[config.mk]
export PLATFORM = asap7
export DESIGN_NAME = count_seq_ctrl
export DESIGN_NICKNAME = d
export VERILOG_FILES = /design/src/rtl/count_seq_ctrl.sv
export SDC_FILE = /design/constraint.sdc
export NUM_CORES = 1
export LEC_CHECK = 0
export BUFFER_PORTS_ARGS = -buffer_cell BUFx4_ASAP7_75t_R
export CELL_PAD_IN_SITES_DETAIL_PLACEMENT = 1
export CELL_PAD_IN_SITES_GLOBAL_PLACEMENT = 2
export CORE_MARGIN = 1.2
export CORE_UTILIZATION = 37
export CORNER = TC
export CTS_CLUSTER_SIZE = 16
export DETAILED_ROUTE_END_ITERATION = 12
export PLACE_DENSITY = 0.89
export SLEW_MARGIN = 5
export SYNTH_ARGS = -nofsm -noshare
export SYNTH_HDL_FRONTEND = slang
export SYNTH_SLANG_ARGS = --single-unit
export TNS_END_PERCENT = 30
[constraint.sdc]
# times in ps, capacitances in fF
create_clock -name clk -period 470 [get_ports clk]
set_input_delay 94 -clock clk [delete_from_list [all_inputs] [get_ports clk]]
set_output_delay 94 -clock clk [all_outputs]
set_load 0.5 [all_outputs]
[src/rtl/count_seq_ctrl.sv]
// Sequencing controller for an up-counter: clears it, enables it up to a latched
// terminal value, then stops (one-shot) or clears and restarts (continuous).
module count_seq_ctrl #(
  parameter int unsigned WIDTH  = 4,
  parameter int unsigned RUNS_W = 8
) (
  input  logic              clk,
  input  logic              rst,
  input  logic              start,
  input  logic              stop,
  input  logic              mode,
  input  logic [WIDTH-1:0]  term,
  input  logic [WIDTH-1:0]  count_in,
  output logic              cnt_clr,
  output logic              cnt_en,
  output logic              busy,
  output logic              tc_pulse,
  output logic [RUNS_W-1:0] runs
);

  typedef enum logic [1:0] {
    S_IDLE = 2'd0,
    S_CLR  = 2'd1,
    S_RUN  = 2'd2
  } state_t;

  state_t             r_state;
  logic [WIDTH-1:0]   r_term;
  logic               r_mode;
  logic               r_tc;
  logic [RUNS_W-1:0]  r_runs;
  logic               w_hit;

  // >= also catches a counter that was found already past the terminal value
  assign w_hit = (r_state == S_RUN) && (count_in >= r_term);

  always_ff @(posedge clk or posedge rst) begin
    if (rst) begin
      r_state <= S_IDLE;
      r_term  <= '0;
      r_mode  <= 1'b0;
      r_tc    <= 1'b0;
      r_runs  <= '0;
    end else begin
      r_tc <= 1'b0;
      case (r_state)
        S_IDLE: begin
          if (start) begin
            r_term  <= term;
            r_mode  <= mode;
            r_runs  <= '0;
            r_state <= S_CLR;
          end
        end
        S_CLR: begin
          r_state <= stop ? S_IDLE : S_RUN;
        end
        S_RUN: begin
          if (stop) begin
            r_state <= S_IDLE;
          end else if (w_hit) begin
            r_tc <= 1'b1;
            if (r_runs != {RUNS_W{1'b1}}) r_runs <= r_runs + RUNS_W'(1);
            r_state <= r_mode ? S_CLR : S_IDLE;
          end
        end
        default: r_state <= S_IDLE;
      endcase
    end
  end

  // Counter controls decode straight from state so reset drops them immediately
  assign cnt_clr  = (r_state == S_CLR);
  assign cnt_en   = (r_state == S_RUN) && !w_hit && !stop;
  assign busy     = (r_state != S_IDLE);
  assign tc_pulse = r_tc;
  assign runs     = r_runs;

endmodule

==> flow_metrics.py, run 1 <==
metrics = {
    "outcome": {
        "status": "finished, final reports clean",
    },
    "power_and_ir_drop": {
        "pwr-share-seq_pct": 42.8,
        "netSwitchingFraction_pct": 39.4,
        "leakagePower_nw": 13.4,
        "p_sw_uw": 53.3,
        "vdd_drop_max_mv": 1.43,
        "p_clk_share_pct": 13.7,
        "p_comb_share_pct": 43.5,
        "power.density_nw_per_um2": 7370,
        "internal_power_uw": 82.0,
        "fin_total_pwr_uw": 135,
    },
    "die": {
        "dieWidth_um": 8.58,
        "ios": 25,
        "rows": 22,
        "start_util_pct": 39.0,
        "die_y_um": 8.58,
        "dieArea_um2": 73.6,
        "core_um2": 36.2,
    },
    "global_routing": {
        "grt_pass1_wl_um": 499,
        "grt_use_total_pct": 5.13,
        "grt_start_max_net_pins": 17,
        "grt_overflow_total": 0,
        "grt_pass1_vias": 1131,
    },
    "timing": {
        "post-route-period-util_pct": 73.9,
        "finalHoldViolCount": 0,
        "finalCriticalPeriod_ps": 347,
        "worstMarginPinSlew_ps": 143,
        "finalSetupViolCount": 0,
        "fmax_mhz": 2880,
        "max_slew_margin_pct": 55.2,
        "setup_ws_ps": 123,
        "drv_slew": 0,
        "finClkSkew_ps": 3.46,
        "rsz0062_at_grt": "no",
        "fin_setup_tns_ps": 0,
    },
    "route": {
        "wl_m4_um": 21,
        "wl_um": 299,
        "drtIter0Drc": 25,
        "drc": 0,
        "wl_per_cell_um": 1.62,
        "drt-pass1-iter-count": 2,
        "vias": 1074,
        "via_per_inst": 5.81,
        "dr_wl_m3_um": 151,
        "wl_m2_um": 115,
        "drtAntennaViolNets": 0,
    },
    "critical_path": {
        "worstPathRequired_ps": 376,
        "crit_type": "reg2out",
        "critPathLaunchType": "flop",
        "cp.arrival_ps": 253,
        "endpoint_kind": "output port",
        "path_max_fanout": 6,
    },
    "placement": {
        "place_hpwl_um": 242,
        "dp_slack_ps": 130,
        "place_congestion": 0.471,
        "dpl-instance-area_um2": 18.2,
        "place_inst": 182,
        "io_buffers": 24,
    },
    "hold_path": {
        "hold_class": "reg2reg",
    },
    "cells_and_area": {
        "num_antenna_cells": 0,
        "multi_input_area_um2": 6.95,
        "syn_to_final_growth_pct": 30.0,
        "fin_area_um2": 18.4,
        "drive_gt1_share_pct": 32.6,
        "nFillCells": 262,
        "final-seq-area_um2": 6.07,
        "layout.nets": 156,
        "stdcell_count": 185,
    },
    "cts": {
        "cts_hold_buffers": 0,
        "numCtsBuffers": 3,
        "cts_root_buf": "BUFx2",
        "clk_pin_slew_worst_paths_ps": 27,
        "clk_latency_ps": 43,
        "cts_sinks": 16,
        "cts_setup_buffers": 0,
        "cts_max_level": 1,
        "cts_tree": "built",
        "clockBufferDepth": 2,
        "cts_resized": 0,
    },
    "yosys": {
        "yosysWarnings": 1,
        "syn_inst": 103,
        "ys_ff_latch": 16,
        "yosysUniqueCellTypes": 26,
        "ys_seq_area_share_pct": 42.9,
        "syn_area_um2": 14.1,
        "syn_area_per_cell_um2": 0.137,
    },
    "flow_run": {
        "maxCapViolations": 0,
    },
}
[registers in the layout (all words and copies together), names as in the netlist]
name      count
r_mode        1
r_state       2
runs          8
tc_pulse      1
r_term        4
[power groups by stage]
| stage | Clock [mW] | Combinational [mW] | Sequential, mW |
|---|---|---|---|
| floorplan | 0 | 0.0481 | 0.0550 |
| detailed placement | 0 | 0.0593 | 0.0588 |
| finish | 0.0186 | 0.0589 | 0.0579 |
| CTS | 0.0192 | 0.0594 | 0.0579 |
| global route | 0.0210 | 0.0620 | 0.0589 |
| global placement | 0 | 0.0581 | 0.0585 |
[placed cells by master, fill, tap and decap left out]
cell / count
AND5x1: 4
AND3x1: 5
NAND2x2: 1
AOI21x1: 1
AOI211x1: 2
AO221x1: 5
AO211x2: 1
OAI22x1: 1
AND2x2: 5
NAND2x1: 10
OA211x2: 2
OAI21x1: 1
OR3x1: 7
AO21x1: 3
INVx1: 16
BUFx4: 24
OR4x1: 1
OA22x2: 1
NOR2x1: 3
DFFASRHQNx1: 16
OA21x2: 5
OR2x2: 4
TIEHIx1: 16
OR5x1: 1
AND4x1: 3
BUFx2: 3
[Yosys cell counts]
library cell / n / area (um2)
OR4x1: 1 / 0.102
AND2x2: 5 / 0.437
DFFASRHQNx1: 16 / 6.07
OR5x1: 1 / 0.117
OR3x1: 7 / 0.612
OAI21x1: 1 / 0.117
INVx1: 16 / 0.700
AOI21x1: 1 / 0.117
AO211x2: 1 / 0.233
AO21x1: 3 / 0.262
NOR2x1: 3 / 0.262
AND4x1: 3 / 0.306
OAI22x1: 1 / 0.146
BUFx2: 3 / 0.219
OA21x2: 5 / 0.510
OA211x2: 2 / 0.233
NAND2x1: 10 / 0.875
AO221x1: 5 / 0.729
OR2x2: 4 / 0.350
TIEHIx1: 1 / 0.0437
AND5x1: 4 / 0.467
AND3x1: 5 / 0.437
NAND2x2: 1 / 0.146
AOI211x1: 2 / 0.350
OA22x2: 1 / 0.146
BUFx6f: 1 / 0.146
[layout make-up]
cell class | count | area share, %
multi-input cells | 66 | 37.9
flip-flops and latches | 16 | 33.0
repair buffers | 24 | 13.3
well taps | 44 | 6.98
inverters | 16 | 3.81
tie cells | 16 | 3.81
clock buffers | 3 | 1.19
[critical path: stages (launching register included)]
cell and delay [ps]:
DFFASRHQNx1 82, INVx1 32, NAND2x1 31, AOI211x1 27
BUFx4 37
[metrics by stage]
stage	util (%)	hold slack, ps
2_1_floorplan	-	65.6
3_3_place_gp	50.1	69.5
3_5_place_dp	50.1	70.5
4_1_cts	50.7	69.4
5_1_grt	50.7	70.4
6_report	50.7	68.6
[final timing paths]
path                       cells after the start  slack, ps  startpoint          to
setup / recovery                               4        123  r_state[1]      cnt_en
hold / removal                                 1         69     runs[5]     runs[5]
setup reg to reg                               5        127     runs[0]     runs[4]
hold reg to reg                                1         69     runs[5]     runs[5]
max in group asynchronous                      2        354         rst  r_state[0]
min in group asynchronous                      2         88         rst   r_term[1]
[metal layers]
layer / share of wire (%) / global-route usage, % / vias to the layer above
M1: - / - / 422
M2: 38 / 10.1 / 589
M3: 51 / 10.7 / 48
M4: 7.0 / 2.18 / 15
M5: 3.7 / 2.04 / 0
M6: 0 / 0 / 0
M7: 0 / 0 / -
[kinds of logic (layout without fill, tap and decap cells)]
logic type,count (synthesis),after routing,share of synthesized area [%]
other,1,16,0.310
flip-flops,16,16,42.9
buffers and inverters,20,43,7.53
AND/OR/NAND/NOR,44,44,29.1
AO/OA/AOI/OAI,22,22,20.1
Power figures use the tool's default switching activity.
==> inputs of run 2 (changes only) <==
ABC_AREA = 1   (was unset)
CORE_UTILIZATION = 35   (was 37)
PLACE_DENSITY = 0.86   (was 0.89)
clock period = 360 ps   (was 470 ps; I/O delays follow)
==> run 2 against run 1 <==
First-iteration DRC count shrank 36%. Worst setup slack worse by 83 ps. Worst hold slack worse by 18 ps. Combinational power grew 80%. Flip-flop and latch count did not move.
==> flow_metrics.py, run 2 <==
metrics = {
    "global_routing": {
        "grt_pass1_wl_um": 530,
        "grt_overflow_total": 0,
        "grt_use_total_pct": 4.94,
        "grt_pass1_vias": 1176,
        "grt_start_max_net_pins": 17,
    },
    "cts": {
        "clockBufferDepth": 2,
        "cts_root_buf": "BUFx2",
        "cts_resized": 0,
        "clk_latency_ps": 45,
        "cts_tree": "built",
        "numCtsBuffers": 3,
        "cts_hold_buffers": 0,
        "cts_setup_buffers": 0,
        "cts_max_level": 1,
        "clk_pin_slew_worst_paths_ps": 30,
        "cts_sinks": 16,
    },
    "hold_path": {
        "hp-start": "term[3]",
        "hold_class": "in2reg",
        "min_to": "r_term[3]",
        "hold_depth": 2,
    },
    "cells_and_area": {
        "stdcell_count": 219,
        "largest_reg_flops": 8,
        "num_antenna_cells": 0,
        "drive_gt1_share_pct": 26.9,
        "mostFrequentLayoutCells": "NAND2x1 (34), BUFx4 (24), INVx1 (17), DFFASRHQNx1 (16), TIEHIx1 (16)",
        "syn_to_final_growth_pct": 30.7,
        "final_common_cell": "NAND2x1",
        "layout.nets": 185,
    },
    "timing": {
        "finClkSkew_ps": 3.28,
        "post-route-period-util_pct": 89.0,
        "drv_slew": 0,
        "finalSetupViolCount": 0,
        "fin_setup_tns_ps": 0,
        "finalHoldViolCount": 0,
        "rsz0062_at_grt": "no",
        "worstMarginPinSlew_ps": 141,
        "max_slew_margin_pct": 55.9,
        "fmax_mhz": 3120,
        "finalCriticalPeriod_ps": 320,
    },
    "route": {
        "wl_um": 315,
        "via_per_inst": 5.23,
        "drtIter0Drc": 16,
        "drtAntennaViolNets": 0,
        "dr_wl_m3_um": 145,
        "drt-pass1-iter-count": 3,
        "wl_per_cell_um": 1.44,
        "wl_m4_um": 12,
        "drc": 0,
        "vias": 1146,
        "wl_m2_um": 131,
    },
    "yosys": {
        "synth.most_common_cell": "NAND2x1",
        "netlist.area_leader.share_pct": 37.9,
        "synth_common_cells": "NAND2x1 (34), INVx1 (17), DFFASRHQNx1 (16)",
        "syn_area_um2": 16.0,
        "yosysWarnings": 1,
        "async_flop_share_pct": 100,
        "ys_seq_area_share_pct": 37.9,
        "syn_area_per_cell_um2": 0.125,
        "syn_inst": 128,
        "ys_ff_latch": 16,
        "synth_top_flop_cell": "DFFASRHQNx1",
        "yosysTopAreaCell": "DFFASRHQNx1",
        "synth_area_leaders": "DFFASRHQNx1 (38%), NAND2x1 (19%), NOR2x1 (7.1%)",
        "yosysUniqueCellTypes": 21,
    },
    "placement": {
        "place_congestion": 0.516,
        "io_buffers": 24,
        "place_inst": 215,
        "place_hpwl_um": 259,
    },
    "die": {
        "start_util_pct": 36.9,
        "ios": 25,
        "core_um2": 43.4,
        "die_y_um": 9.17,
        "rows": 24,
        "dieArea_um2": 84.0,
        "dieWidth_um": 9.17,
    },
    "critical_path": {
        "cp.arrival_ps": 248,
        "ff2ff_path_depth": 8,
        "regToRegStartpoint": "runs[0]",
        "endpoint_kind": "output port",
        "path_max_fanout": 4,
        "critPathLaunchType": "flop",
        "r2r_end": "runs[3]",
        "worstPathRequired_ps": 288,
        "reg2reg_slack_ps": 81,
        "crit_type": "reg2out",
    },
    "power_and_ir_drop": {
        "power.density_nw_per_um2": 10300,
        "fin_total_pwr_uw": 215,
        "leakagePower_nw": 15.2,
        "vdd_drop_max_mv": 2.15,
    },
    "outcome": {
        "status": "finished, final reports clean",
    },
    "flow_run": {
        "maxCapViolations": 0,
    },
}
[run 2: cell count changes after synthesis, moves of 4 or more]
cell     previous run  this run
OA21x2              5         1
AO21x1              3         9
AND5x1              4         0
OR3x1               7         1
INVx2               0         5
NAND2x1            10        34
NOR2x1              3        13
OR2x2               4         0
AO221x1             5         0
AND2x2              5         1
[run 2: how the worst max path moves through the flow]
stage	start	end
floorplan	runs[0]	runs[0]
global placement	count_in[2]	runs[3]
detailed placement	count_in[2]	runs[0]
CTS	r_term[2]	cnt_en
global route	r_term[2]	cnt_en
finish	r_term[2]	cnt_en
[run 2: power by group]
| part | switching (mW) | internal (mW) |
|---|---|---|
| clock network | 0.0179 | 0.0179 |
| registers | 0.0164 | 0.0570 |
| logic | 0.0567 | 0.0491 |
[run 2: area by class of cell]
cell class | instances | area, um2
multi-input cells | 88 | 8.81
clock buffers | 4 | 0.394
tie cells | 16 | 0.700
flip-flops and latches | 16 | 6.07
repair buffers | 25 | 2.54
inverters | 22 | 1.04
well taps | 48 | 1.40
fillers | 323 | 22.5
[run 2: cells by family (layout without fill, tap and decap cells)]
| group | count (synthesis) | after routing | share of synthesized area (%) |
|---|---|---|---|
| adder cells (fa/ha/maj) | 1 | 1 | 0.819 |
| XOR/XNOR | 4 | 4 | 4.00 |
| AO/OA/AOI/OAI | 18 | 18 | 11.4 |
| flip-flops | 16 | 16 | 37.9 |
| other | 1 | 16 | 0.273 |
| AND/OR/NAND/NOR | 65 | 65 | 38.8 |
| buffers and inverters | 23 | 51 | 6.92 |
[run 2: critical path, cell delays in order (launching register included)]
cell and delay (ps):
DFFASRHQNx1 83, XOR2x2 43, NAND2x1 10, OAI21x1 18
NOR2x1 19, BUFx4 30
[run 2: through the flow]
step	cell area, um2	setup slack [ps]	utilization [%]	hold slack, ps
5_1_grt	20.9	25.5	48.3	46.0
3_5_place_dp	20.5	75.6	47.3	74.1
3_3_place_gp	20.5	79.7	47.3	73.7
6_report	20.9	39.6	48.3	50.2
2_1_floorplan	16.7	103	-	71.2
4_1_cts	20.9	36.6	48.3	48.7
[run 2: layer usage]
layer | part of all wire [%] | vias to the layer above | global-route usage (%)
M1 | - | 461 | -
M2 | 42 | 627 | 10.4
M3 | 46 | 34 | 9.30
M4 | 3.8 | 24 | 1.43
M5 | 7.9 | 0 | 3.07
M6 | 0 | 0 | 0
M7 | 0 | - | 0
==> inputs of run 3 (changes only) <==
RECOVER_POWER = 50   (was unset)
==> run 3 against run 2 <==
Critical path depth unchanged. Die area is the same. Combinational power is essentially flat. Non-clock buffer count stayed put. Critical endpoint unchanged. Largest cell class unchanged.
==> flow_metrics.py, run 3 (same netlist as run 2, synthesis figures left out) <==
metrics = {
    "outcome": {
        "status": "finished, final reports clean",
    },
    "hold_path": {
        "min_to": "r_term[3]",
        "hold_depth": 2,
        "hold_class": "in2reg",
        "hp-start": "term[3]",
    },
    "global_routing": {
        "grt_pass1_wl_um": 530,
        "grt_start_max_net_pins": 17,
        "grt_pass1_vias": 1176,
        "busiest_layer": "M2",
        "m4_usage_pct": 1.43,
        "grt_overflow_total": 0,
        "grt_use_total_pct": 4.94,
        "use_m2_pct": 10.4,
        "grt.m3_usage_pct": 9.30,
    },
    "die": {
        "ios": 25,
        "start_util_pct": 36.9,
        "dieWidth_um": 9.17,
        "die_y_um": 9.17,
        "dieArea_um2": 84.0,
        "core_um2": 43.4,
        "rows": 24,
    },
    "route": {
        "wl_per_cell_um": 1.44,
        "wl_m2_um": 132,
        "via_per_inst": 5.23,
        "wl_um": 315,
        "drtAntennaViolNets": 0,
        "dr_wl_m3_um": 145,
        "wl_m4_um": 12,
        "drt-pass1-iter-count": 3,
        "vias": 1146,
        "drtIter0Drc": 16,
        "drc": 0,
    },
    "cts": {
        "cts_max_level": 1,
        "cts_tree": "built",
        "clockBufferDepth": 2,
        "clk_latency_ps": 45,
        "cts_hold_buffers": 0,
        "clk_pin_slew_worst_paths_ps": 30,
        "cts_sinks": 16,
        "numCtsBuffers": 3,
        "cts_setup_buffers": 0,
        "cts_root_buf": "BUFx2",
        "cts_resized": 0,
    },
    "placement": {
        "place_congestion": 0.516,
        "dp_slack_ps": 75.6,
        "io_buffers": 24,
        "place_hpwl_um": 259,
    },
    "critical_path": {
        "cp.arrival_ps": 248,
        "path_max_fanout": 4,
        "worstPathRequired_ps": 288,
        "ff2ff_path_depth": 8,
        "endpoint_kind": "output port",
        "crit_type": "reg2out",
        "r2r_end": "runs[3]",
        "reg2reg_slack_ps": 81,
        "critPathLaunchType": "flop",
        "regToRegStartpoint": "runs[0]",
    },
    "cells_and_area": {
        "mostFrequentLayoutCells": "NAND2x1 (34), BUFx4 (24), INVx1 (17), DFFASRHQNx1 (16), TIEHIx1 (16)",
        "drive_gt1_share_pct": 26.9,
        "layout.nets": 185,
        "num_antenna_cells": 0,
        "largest_reg_flops": 8,
        "final_common_cell": "NAND2x1",
        "syn_to_final_growth_pct": 30.6,
    },
    "timing": {
        "finalSetupViolCount": 0,
        "setup_ws_ps": 39.6,
        "finalHoldViolCount": 0,
        "drv_slew": 0,
        "fmax_mhz": 3120,
        "rsz0062_at_grt": "no",
        "finClkSkew_ps": 3.28,
        "fin_setup_tns_ps": 0,
        "finalCriticalPeriod_ps": 320,
        "max_slew_margin_pct": 55.9,
        "post-route-period-util_pct": 89.0,
        "worstMarginPinSlew_ps": 141,
    },
    "power_and_ir_drop": {
        "vdd_drop_max_mv": 2.22,
        "leakagePower_nw": 15.1,
        "power.density_nw_per_um2": 10300,
    },
    "flow_run": {
        "maxCapViolations": 0,
    },
}
[run 3: worst max path at each step]
stage               cells past startpoint        start  slack (ps)       to
floorplan                               8      runs[0]         103  runs[0]
global placement                        8  count_in[2]          80  runs[3]
detailed placement                      8  count_in[2]          76  runs[0]
CTS                                     5    r_term[2]          37   cnt_en
global route                            5    r_term[2]          25   cnt_en
finish                                  5    r_term[2]          40   cnt_en
[run 3: through the flow]
stage          instances  instance area [um2]  util [%]  hold WS [ps]  total power [mW]
5_1_grt              219                 20.9      48.2          46.1             0.225
4_1_cts              219                 20.9      48.3          48.7             0.218
3_3_place_gp         215                 20.5      47.3          73.7             0.180
2_1_floorplan        143                 16.7         -          71.2             0.157
6_report             219                 20.9      48.2          50.2             0.215
3_5_place_dp         215                 20.5      47.3          74.1             0.182
[run 3: area by class of cell]
cell class | count | area, um2
fill | 324 | 22.5
multi-input combinational | 88 | 8.81
sequential | 16 | 6.07
timing repair buffer | 25 | 2.52
tap | 48 | 1.40
inverter | 22 | 1.04
tie | 16 | 0.700
clock buffer | 4 | 0.394
[run 3: critical path: stages, from the launching register on]
cell         delay, ps
DFFASRHQNx1         83
XOR2x2              43
NAND2x1             10
OAI21x1             18
NOR2x1              19
BUFx4               30
[run 3: metal layers]
layer  vias up  share of wire (%)
M5           0                7.9
M4          24                3.8
M2         627                 42
M1         461                  -
M6           0                  0
M7           -                  0
M3          34                 46
[run 3: report_power, final]
group          internal, mW  total, mW  leakage [nW]  switching [mW]
logic                0.0486      0.105          12.2          0.0567
clock network        0.0179     0.0358         0.443          0.0179
registers            0.0570     0.0735          2.46          0.0164
